`src/rtl/cnt_capture_pkg.sv`:
```
// Shared definitions for the ripple-counter capture block: raw count width,
// output handshake state encoding and the 4-bit modulo difference helper.
package cnt_capture_pkg;

  localparam int CNT_W = 4;

  typedef enum logic {
    IDLE = 1'b0,
    PEND = 1'b1
  } out_state_e;

  function automatic logic [CNT_W-1:0] delta4(input logic [CNT_W-1:0] cur_v,
                                              input logic [CNT_W-1:0] prev_v);
    return cur_v - prev_v;
  endfunction

endpackage

```
`src/rtl/ripple_count_capture_sync_3ff.sv`:
```
// Three-flop sampling chain for an asynchronous multi-bit count; s2/s3 are
// exposed so the consumer can require two identical samples before trusting it.
module sync_3ff #(
  parameter int W = 4
) (
  input  logic         clk,
  input  logic         rst,
  input  logic [W-1:0] d_i,
  output logic [W-1:0] s2_o,
  output logic [W-1:0] s3_o
);

  logic [W-1:0] s1_q, s2_q, s3_q;

  always_ff @(posedge clk) begin
    if (rst) begin
      s1_q <= '0;
      s2_q <= '0;
      s3_q <= '0;
    end else begin
      s1_q <= d_i;
      s2_q <= s1_q;
      s3_q <= s2_q;
    end
  end

  assign s2_o = s2_q;
  assign s3_o = s3_q;

endmodule

```
`src/rtl/ripple_count_capture.sv`:
```
// Accumulates stable ripple-counter samples into a wide count with a
// valid/ready output. States: IDLE = nothing pending | PEND = out_data unconsumed.
module ripple_count_capture
  import cnt_capture_pkg::*;
#(
  parameter int WIDTH = 16
) (
  input  logic             clk,
  input  logic             rst,
  input  logic [CNT_W-1:0] cnt_in,
  input  logic [WIDTH-1:0] cmp_val,
  input  logic             out_ready,
  output logic             out_valid,
  output logic [WIDTH-1:0] out_data,
  output logic             wrap,
  output logic             match,
  output logic             overrun
);

  logic [CNT_W-1:0] s2, s3;
  logic [CNT_W-1:0] last_q, last_d;
  logic [WIDTH-1:0] ext_q, ext_d;
  logic             wrap_q, wrap_d;
  logic             match_q, match_d;
  logic             overrun_q, overrun_d;
  out_state_e       state_q, state_d;

  logic             accept;
  logic [CNT_W-1:0] delta;
  logic [WIDTH-1:0] ext_sum;

  sync_3ff #(.W(CNT_W)) u_sync (
    .clk  (clk),
    .rst  (rst),
    .d_i  (cnt_in),
    .s2_o (s2),
    .s3_o (s3)
  );

  assign accept  = (s2 == s3) && (s2 != last_q);
  assign delta   = delta4(s2, last_q);
  assign ext_sum = ext_q + {{(WIDTH-CNT_W){1'b0}}, delta};

  always_comb begin
    last_d    = last_q;
    ext_d     = ext_q;
    wrap_d    = 1'b0;
    match_d   = 1'b0;
    overrun_d = overrun_q;
    state_d   = state_q;

    if (accept) begin
      last_d  = s2;
      ext_d   = ext_sum;
      wrap_d  = (s2 < last_q);
      match_d = (ext_sum == cmp_val);
    end

    case (state_q)
      IDLE: begin
        if (accept) state_d = PEND;
      end
      PEND: begin
        if (out_ready && !accept) state_d = IDLE;
        else if (!out_ready && accept) overrun_d = 1'b1;
      end
      default: state_d = IDLE;
    endcase
  end

  always_ff @(posedge clk) begin
    if (rst) begin
      last_q    <= '0;
      ext_q     <= '0;
      wrap_q    <= 1'b0;
      match_q   <= 1'b0;
      overrun_q <= 1'b0;
      state_q   <= IDLE;
    end else begin
      last_q    <= last_d;
      ext_q     <= ext_d;
      wrap_q    <= wrap_d;
      match_q   <= match_d;
      overrun_q <= overrun_d;
      state_q   <= state_d;
    end
  end

  // ext only ever changes on accept, so it doubles as the output data register
  assign out_data  = ext_q;
  assign out_valid = (state_q == PEND);
  assign wrap      = wrap_q;
  assign match     = match_q;
  assign overrun   = overrun_q;

endmodule

```
`config.mk`:
```
export PLATFORM = asap7
export DESIGN_NAME = ripple_count_capture
export DESIGN_NICKNAME = d
export VERILOG_FILES = /design/src/rtl/cnt_capture_pkg.sv /design/src/rtl/ripple_count_capture_sync_3ff.sv /design/src/rtl/ripple_count_capture.sv
export SDC_FILE = /design/constraint.sdc
export NUM_CORES = 1
export LEC_CHECK = 0
export ABC_AREA = 0
export BUFFER_PORTS_ARGS = -buffer_cell BUFx3_ASAP7_75t_R
export CAP_MARGIN = 15
export CORE_MARGIN = 0.75
export CORE_UTILIZATION = 50
export CORNER = TC
export CTS_CLUSTER_SIZE = 8
export DETAILED_ROUTE_END_ITERATION = 7
export HOLD_SLACK_MARGIN = 12.0
export PLACE_DENSITY = 0.76
export REMOVE_ABC_BUFFERS = 1
export SKIP_LAST_GASP = 1
export SLEW_MARGIN = 20
export SYNTH_ARGS = -nofsm -noshare
export SYNTH_HDL_FRONTEND = slang
export SYNTH_HIERARCHICAL = 1
export SYNTH_MINIMUM_KEEP_SIZE = 0
export SYNTH_SLANG_ARGS = --single-unit
export TNS_END_PERCENT = 20
```
`constraint.sdc`:
```
# times in ps, capacitances in fF
create_clock -name clk -period 580 [get_ports clk]
set_clock_uncertainty 15 [all_clocks]
set_input_delay 58 -clock clk [delete_from_list [all_inputs] [get_ports clk]]
set_output_delay 58 -clock clk [all_outputs]
set_load 1 [all_outputs]
```
==> results of run 1 <==
## layout make-up
type | instances | area (µm²) | share of cell area, %
Tap cell | 58 | 1.69 | 4.28
Multi-Input combinational cell | 156 | 18.4 | 46.7
Sequential cell | 36 | 10.5 | 26.6
Inverter | 37 | 1.72 | 4.36
Clock buffer | 6 | 0.802 | 2.03
Timing Repair Buffer | 72 | 6.14 | 15.5
Clock inverter | 2 | 0.190 | 0.480
## worst paths after layout
path,endpoint,from
max,match,u_sync/s2_o[0]
min reg2reg,u_sync/s2_o[3],u_sync/s1_q[3]
max reg2reg,match,u_sync/s2_o[0]
min,match,cmp_val[10]
## registers in the layout, indices dropped and copies added (netlist names)
register and count:
wrap 1, u_sync/s1_q 4, match 1, u_sync/s3_o 4, last_q 4, overrun 1
u_sync/s2_o 4, out_valid 1, out_data 16
## kinds of logic (layout without fill, tap and decap cells)
group           Yosys count  in the layout  share of synthesized area, %
simple gates             84             84                          25.0
compound gates           31             31                          11.4
xor+xnor                 34             34                          17.0
fa+ha+maj                 7              7                          3.75
flops                    36             36                          32.5
buf+inv                  54            117                          10.4
## power by group through the flow
stage	sequential, mW	combinational [mW]	clock [mW]
2_1_floorplan	0.0964	0.0835	0
3_3_place_gp	0.0947	0.109	0
3_5_place_dp	0.0948	0.109	0
4_1_cts	0.0915	0.114	0.0572
5_1_grt	0.0921	0.122	0.0594
6_report	0.0914	0.116	0.0563
## metrics by stage
| step | power (mW) | TNS, ps | cells | util, % |
|---|---|---|---|---|
| finish | 0.264 | -9.26 | 367 | 63.1 |
| global route | 0.274 | -31.6 | 367 | 63.1 |
| CTS | 0.263 | 0 | 361 | 62.3 |
| detailed placement | 0.204 | -13.4 | 340 | 59.1 |
| global placement | 0.203 | -9.81 | 340 | 59.1 |
| floorplan | 0.180 | -203 | 229 | - |
## critical path: cells and delay by family, from the launching register on
kind | cells | cell delay [ps]
simple gates | 6 | 257
xor+xnor | 1 | 34
buf+inv | 2 | 41
flops | 1 | 61
fa+ha+maj | 4 | 167
## cells in the final DEF (no fill, tap or decap), drive strengths merged
cell type  count
OA21           3
OA22           1
FA             4
NOR2          10
DFFHQN        36
AO21           3
OR3           14
OR5            3
BUF           78
OAI22          1
OA211          9
INV           39
AND5           4
XNOR2         17
AND2          11
OR4            6
AO221          3
AOI21          2
AND3          11
AND4           2
NAND2         15
NAND3          2
AOI22          2
XOR2          17
OR2            6
OAI21          7
MAJ            3
## timing repair
item,in CTS,in global routing
gates cloned,0,0
hold endpoints to repair,14,4
setup buffers,6,2
pin swaps,11,3
hold buffers,7,4
endpoints found under the setup margin,1,1
## per-layer routing
metal | vias to the layer above | global-route usage, % | routed length (µm)
M1 | 912 | - | -
M2 | 1112 | 17.5 | 209
M3 | 125 | 14.2 | 241
M4 | 25 | 2.25 | 45
M5 | 0 | 3.03 | 20
M6 | 0 | 0 | 0
M7 | - | 0 | 0
==> results by group, run 1 <==
Die
  • Die H: 9.54 µm
  • Initial core utilization: 51.6%
  • IO Count: 43
  • Full die area: 91.0 µm²
  • Core area: 62.6 µm²
  • Row Count: 29
  • Die X: 9.54 µm

Timing
  • Maximum clock rate: 1700 MHz
  • Slew @ Worst Pin: 146 ps
  • Final Cycle Share: 102%
  • Fin Hold WS: 25.2 ps
  • Final hold violations: 0
  • Final Worst Setup Slack: -9.26 ps
  • Slew margin rel.: 54.4%
  • Final Setup Violations: 1
  • Minimum clock period: 589 ps
  • Slew Limit Fails: 0
  • RSZ-0062 raised after global routing: yes

Detailed routing
  • Initial DRC count: 33
  • Drt pass-1 iters: 5
  • Via/cell ratio: 5.92
  • Wirelength per Cell: 1.40 µm
  • DRC violations left: 0
  • Final WL: 515 µm
  • Via count: 2,174
  • Post-DRT Antenna Nets: 0

Placement
  • I/O Buffers: 42
  • Gpl congestion: 0.549
  • Setup WS pre-CTS: -13.4 ps
  • Hpwl dp: 390 µm
  • Placement Cell Area: 37.0 µm²

Clock tree
  • Clock Latency Late Sink: 55 ps
  • Clk buf depth: 2
  • Clock net sink count: 36
  • Root Buffer: BUFx2
  • CTS Buf Count: 5
  • Clock-pin slew on the worst setup and hold paths: 40 ps
  • H-Tree Depth: 2
  • CTS tree: done
  • Post-CTS sizing: 0

Critical path
  • CP Data Arrival Time: 616 ps
  • Setup Crit Path Kind: flip-flop to flip-flop
  • Critical Path Sink Type: flip-flop
  • Crit-path slowest cell: FAx1
  • Critical path, cell by cell: INVx1 -> OR2x2 -> FAx1 -> FAx1 -> FAx1 -> INVx1 -> FAx1 -> OR5x1 -> OR5x1 -> XNOR2x2 -> AND5x1 -> AND5x1 -> AND5x1
  • CP Max Fanout: 3
  • CP peak stage delay: 63 ps
  • Worst setup SP type: flip-flop
  • Reg2Reg Setup Slack: -9 ps
  • R2R cell count: 13
  • Worst EP required: 607 ps
  • Most frequent CP cell: FAx1

Global route
  • Overall Global Routing Usage: 7.58%
  • GRT overflow: 0
  • Largest net degree at the start of global routing: 26
  • First-pass GRT wire length: 858 µm
  • Vias in the first global route: 2,086

Outcome
  • Violated checks: setup timing
  • Status: complete, but fails checks

Final layout
  • Cell area after layout: 39.5 µm²
  • Share of cells above drive strength 1: 47.6%
  • Fillers: 329
  • Nets: 335
  • Ant diodes: 0
  • Syn-to-layout area delta: 22.2%

Synth
  • Cell Area, Synth: 32.3 µm²
  • Top cell type's share of synthesized area: 32.5%
  • Syn Inst Count: 246
  • Yosys top cell by area: DFFHQNx1
  • FF+latch count, synth: 36
  • Top post-synthesis cells by area: DFFHQNx1, XOR2x2, XNOR2x2
  • Cell variety after synth: 34
  • Synth top cells by count: DFFHQNx1, INVx1, XOR2x2
  • Main flop type after synthesis: DFFHQNx1
  • Yosys Warn Count: 33
  • Async S/R FF share, synth: 0%
  • Syn Area/Cell: 0.131 µm²
  • Sequential share of the synthesized area: 32.5%

Worst hold path
  • Worst Hold Depth: 4
  • Min-Delay Path Class: input port to flip-flop

Pwr
  • Power per Cell Area: 6680 nW/µm²
  • Internal Pwr Total: 176 µW
  • Switching pwr: 88.3 µW
  • Sequential share of power: 34.6%
  • Clock power share: 21.3%
  • Leakage power: 37.0 nW
  • Net Sw Frac: 33.5%
  • Comb power frac: 44.0%
  • Worst VDD drop: 1990 µV

Job
  • Max cap viols: 0
(Power assumes the default switching activity.)
==> run 2, diff against run 1 <==
- CORE_ASPECT_RATIO: default -> 1.2
- CORE_UTILIZATION: 50 -> 51
- PLACE_DENSITY: 0.76 -> 0.78
==> run 2 against run 1 <==
Critical path type unchanged. Combinational power shrank 5%. The run now ends clean. Via count down 5.4%. Final area is 3.8% lower. Non-clock buffer count fell by 13. Worst hold slack worse by 7.7 ps. Critical endpoint unchanged. Critical path depth did not move. Die area shrank 1.6%. Flip-flop and latch count is the same.
==> results by group, run 2 (same netlist as run 1, synthesis figures left out) <==
Outcome
  • Status: completed

Global route
  • Grt M3 use: 16.7%
  • Most used routing layer in global routing: M3
  • M2 usage: 13.8%
  • Vias in the first global route: 2,039
  • Largest net degree at the start of global routing: 26
  • M4 usage: 2.67%
  • First-pass GRT wire length: 837 µm
  • Overall Global Routing Usage: 7.34%
  • GRT overflow: 0

Final layout
  • Most common cell after layout, fill and taps aside: BUFx3
  • Share of cells above drive strength 1: 44.7%
  • Cell area after layout: 38.0 µm²
  • Ant diodes: 0
  • Syn-to-layout area delta: 17.6%
  • Fillers: 341
  • Commonest non-fill, non-tap cells in the layout: BUFx3, INVx1, DFFHQNx1
  • Max reg flops: 16
  • Nets: 322

Pwr
  • Total power: 232 µW
  • Leakage power: 34.4 nW
  • Worst VDD drop: 1740 µV
  • Power per Cell Area: 6110 nW/µm²

Clock tree
  • CTS Buf Count: 5
  • Clk buf depth: 2
  • Clock-pin slew on the worst setup and hold paths: 29 ps
  • H-Tree Depth: 2
  • CTS tree: done
  • Root Buffer: BUFx2
  • Clock Latency Late Sink: 50 ps
  • Clock net sink count: 36

Detailed routing
  • DRC violations left: 0
  • Post-DRT Antenna Nets: 0
  • Wirelength per Cell: 1.38 µm
  • Via count: 2,057
  • Initial DRC count: 99
  • Drt pass-1 iters: 4
  • Final WL: 491 µm
  • Via/cell ratio: 5.76

Critical path
  • CP peak stage delay: 59 ps
  • Crit-path slowest cell: OR5x1
  • CP Max Fanout: 4
  • R2R Path Start: u_sync/s2_o[0]
  • CP Data Arrival Time: 597 ps
  • Worst EP required: 603 ps
  • Critical Path Sink Type: flip-flop
  • Buf+Inv Stages, Crit Path: 2
  • Setup Crit Path Kind: flip-flop to flip-flop
  • Most frequent CP cell: FAx1
  • Family with the most delay on the worst path: simple AND/OR/NAND/NOR gates
  • Critical path, cell by cell: INVx1 -> OR2x2 -> FAx1 -> FAx1 -> FAx1 -> INVx1 -> FAx1 -> OR5x1 -> OR5x1 -> XNOR2x2 -> AND5x1 -> AND5x1 -> AND5x1
  • CP Launch Point: u_sync/s2_o[0]
  • Worst setup SP type: flip-flop

Placement
  • Gpl congestion: 0.586
  • Hpwl dp: 392 µm
  • Placement Cell Area: 37.3 µm²
  • Setup WS pre-CTS: -16.8 ps
  • I/O Buffers: 42

Die
  • Die X: 8.77 µm
  • Initial core utilization: 51.7%
  • Row Count: 32
  • Die H: 10.2 µm
  • IO Count: 43
  • Core area: 62.5 µm²
  • Full die area: 89.6 µm²

Worst hold path
  • Min-Delay Path Class: input port to flip-flop
  • HP Start: rst

Timing
  • Minimum clock period: 574 ps
  • Final Setup Violations: 0
  • Maximum clock rate: 1740 MHz
  • RSZ-0062 raised after global routing: yes
  • Final hold violations: 0
  • Fin Hold WS: 17.5 ps
  • Slew @ Worst Pin: 137 ps
  • Setup TNS after final layout: 0 ps
  • Slew margin rel.: 57.2%
  • Final Worst Setup Slack: 5.87 ps
  • Slew Limit Fails: 0
  • Final Cycle Share: 99.0%

Job
  • Max cap viols: 0
==> run 2: changes by cell type in the layout (fill, tap and decap cells not counted), sizes merged <==
cell,previous run,this run
INV,39,37
BUF,78,64
==> run 2: layer usage <==
layer  part of all wire [%]  wire length, µm
M2                       36              177
M3                       53              262
M4                      6.5               32
M5                      3.5               17
M6                        0                0
M7                        0                0
==> run 2: repair_timing <==
item | 4_1_cts | 5_1_grt
setup buffers | 1 | 0
gates cloned | 0 | 0
pin swaps | 10 | 1
endpoints found under the hold margin | 4 | 0
resized for setup | 0 | 0
endpoints found under the setup margin | 1 | 1
hold buffers | 4 | 0
==> run 2: through the flow <==
step | cells | util (%)
floorplan | 229 | -
global placement | 347 | 59.6
detailed placement | 347 | 59.6
CTS | 357 | 60.8
global route | 357 | 60.8
finish | 357 | 60.8
==> run 2: report_power, final <==
part | switching [mW] | internal (mW) | leakage, nW
Sequential | 0.00732 | 0.0843 | 8.01
Combinational | 0.0509 | 0.0595 | 26.1
Clock | 0.0212 | 0.00891 | 0.341
==> run 2: path summary, 6_finish.rpt <==
kind / slack, ps / to / cells past startpoint
max: 6 / match / 13
min: 17 / overrun / 2
max reg2reg: 6 / match / 13
min reg2reg: 34 / u_sync/s2_o[3] / 1
==> run 2: layout make-up <==
type,instances,area (µm²),share of cell area (%)
clock buffer,5,0.365,0.959
inverter,37,1.72,4.53
multi-input combinational,156,18.4,48.5
sequential,36,10.5,27.6
tap,64,1.87,4.91
timing repair buffer,59,5.10,13.4
==> run 2: worst reg2reg max path, delay by kind of cell (launching register included) <==
family	cells	stage delay [ps]
simple gates	6	250
fa+ha+maj	4	162
flops	1	58
buf+inv	2	42
xor+xnor	1	35
==> run 3, diff against run 2 <==
- ABC_AREA: 0 -> 1
- CORE_UTILIZATION: 51 -> 55
- PLACE_DENSITY: 0.78 -> 0.79
- clock period: 580 -> 629 ps (I/O delays scaled with it)
==> run 3 against run 2 <==
Routed wire length increased by 17%. Fmax down 2.3%. Count of clock-buffer cells in the layout up 1. Synthesized area increased by 13%. Critical endpoint unchanged. Sequential share of layout area shrank 3.2 points. Critical path type unchanged.
==> results by group, run 3 <==
Detailed routing
  • Wirelength per Cell: 1.41 µm
  • Via/cell ratio: 5.90
  • Initial DRC count: 15
  • Post-DRT Antenna Nets: 0
  • Via count: 2,400
  • Drt pass-1 iters: 2
  • Final WL: 575 µm
  • DRC violations left: 0

Die
  • IO Count: 43
  • Core area: 63.9 µm²
  • Full die area: 93.3 µm²
  • Initial core utilization: 57.2%
  • Die X: 8.94 µm
  • Row Count: 32
  • Die H: 10.4 µm

Critical path
  • Worst EP required: 656 ps
  • Setup Crit Path Kind: flip-flop to flip-flop
  • Worst setup SP type: flip-flop
  • CP Data Arrival Time: 615 ps
  • Critical Path Sink Type: flip-flop
  • Reg2Reg Setup Slack: 42 ps
  • CP Max Fanout: 4

Final layout
  • Ant diodes: 0
  • Share of cells above drive strength 1: 39.1%
  • Commonest non-fill, non-tap cells in the layout: INVx1, BUFx3, DFFHQNx1
  • Nets: 369
  • Final Non-Filler Cells: 407
  • Most common cell after layout, fill and taps aside: INVx1
  • Syn-to-layout area delta: 17.3%
  • Max reg flops: 16

Outcome
  • Status: completed

Timing
  • Setup TNS after final layout: 0 ps
  • Slew Limit Fails: 0
  • Slew @ Worst Pin: 148 ps
  • Final hold violations: 0
  • RSZ-0062 raised after global routing: no
  • Final Cycle Share: 93.4%
  • Final Setup Violations: 0
  • Maximum clock rate: 1700 MHz
  • Minimum clock period: 587 ps
  • Slew margin rel.: 53.8%

Synth
  • Top cell type's share of synthesized area: 28.7%
  • Async S/R FF share, synth: 0%
  • FF+latch count, synth: 36
  • Syn Inst Count: 292
  • Yosys top cell by area: DFFHQNx1
  • Cell Area, Synth: 36.6 µm²
  • Top post-synthesis cells by area: DFFHQNx1, NOR2x1, NAND2x1
  • Yosys Warn Count: 33
  • Synth top cells by count: INVx1, DFFHQNx1, NOR2x1
  • Syn Area/Cell: 0.125 µm²
  • Main flop type after synthesis: DFFHQNx1
  • Sequential share of the synthesized area: 28.7%
  • Cell variety after synth: 30
  • Most common cell in the netlist: INVx1

Job
  • Max cap viols: 0

Placement
  • Gpl congestion: 0.552
  • Hpwl dp: 452 µm
  • Dpl cells: 392
  • I/O Buffers: 42

Global route
  • Vias in the first global route: 2,357
  • First-pass GRT wire length: 978 µm
  • Overall Global Routing Usage: 8.13%
  • Largest net degree at the start of global routing: 24
  • GRT overflow: 0

Pwr
  • Worst VDD drop: 1620 µV
  • Total power: 304 µW
  • Power per Cell Area: 7090 nW/µm²
  • Leakage power: 35.7 nW

Clock tree
  • Clock net sink count: 36
  • Clock-pin slew on the worst setup and hold paths: 42 ps
  • CTS tree: done
  • Clk buf depth: 2
  • H-Tree Depth: 2
  • Clock Latency Late Sink: 56 ps
  • CTS Buf Count: 5
  • Root Buffer: BUFx2
  • Post-CTS sizing: 0

Worst hold path
  • Min-Delay Path Class: input port to flip-flop
-- run 3: cell count changes in the layout (fill, tap and decap cells not counted), sizes merged, moves of 6 or more --
cell and delta:
AND2 -6, INV +21, AND3 -7, XNOR2 -10, OAI21 +7, AOI21 +17, NAND3 +9, NOR2 +37
BUF -8, NAND2 +14, OA21 +15, OR4 -6, OR3 -12
-- run 3: logic make-up after synthesis --
family | Yosys count | synth area share [%]
AOI/OAI and AO/OA | 67 | 20.2
xor gates and xnor gates | 21 | 9.21
and+or+nand+nor | 101 | 30.3
adders and majority gates | 4 | 2.23
buffers and inverters | 63 | 9.37
DFF | 36 | 28.7
-- run 3: layout make-up --
type,count,area (µm²)
multi-input combinational,193,22.7
fill,375,21.0
sequential,36,10.5
timing repair buffer,50,4.32
inverter,56,2.58
tap,64,1.87
clock buffer,6,0.802
clock inverter,2,0.190
-- run 3: path summary, 6_finish.rpt --
| check | from | to | depth (start not counted) |
|---|---|---|---|
| hold reg to reg | out_data[2] | out_data[2] | 1 |
| hold / removal | out_ready | overrun | 3 |
| setup / recovery | u_sync/s2_o[0] | match | 18 |
| setup reg to reg | u_sync/s2_o[0] | match | 18 |
-- run 3: power breakdown --
part	switching, mW	internal [mW]	leakage (nW)	total, mW
clock network	0.0264	0.0257	1.29	0.0521
registers	0.0152	0.0867	8.08	0.102
logic	0.0779	0.0722	26.3	0.150
total	0.120	0.185	35.7	0.304
-- run 3: per-layer routing --
metal	wire, µm	vias to the layer above	GRT usage (%)
M7	0	-	0
M1	-	997	-
M4	44	21	2.66
M3	291	102	17.1
M5	10	0	1.86
M2	230	1280	17.7
M6	0	0	0
-- run 3: timing repair --
item,4_1_cts,5_1_grt
hold endpoints to repair,4,0
hold buffers,4,0
setup endpoints to repair,0,1
setup buffers,0,3
-- run 3: critical path: stages (launching register included) --
cell and delay (ps):
DFFHQNx1 61, INVx1 25, NOR2x1 25, INVx2 16
FAx1 62, FAx1 39, FAx1 39, INVx1 26
FAx1 48, NOR2x2 37, NAND3x2 28, NOR2x2 18
NAND2x2 20, NOR2x2 20, XOR2x2 40, NOR2x1 12
NOR3x1 18, NAND3x1 13, NOR2x1 11
-- run 3: stage by stage --
stage	worst slack (ps)	hold slack (ps)	instance area (µm²)	util [%]
floorplan	39.0	36.4	35.7	-
global placement	35.8	37.5	41.4	64.7
detailed placement	25.7	38.0	41.4	64.7
CTS	19.8	12.9	42.6	66.7
global route	10.6	12.6	42.9	67.1
finish	41.6	14.2	42.9	67.1
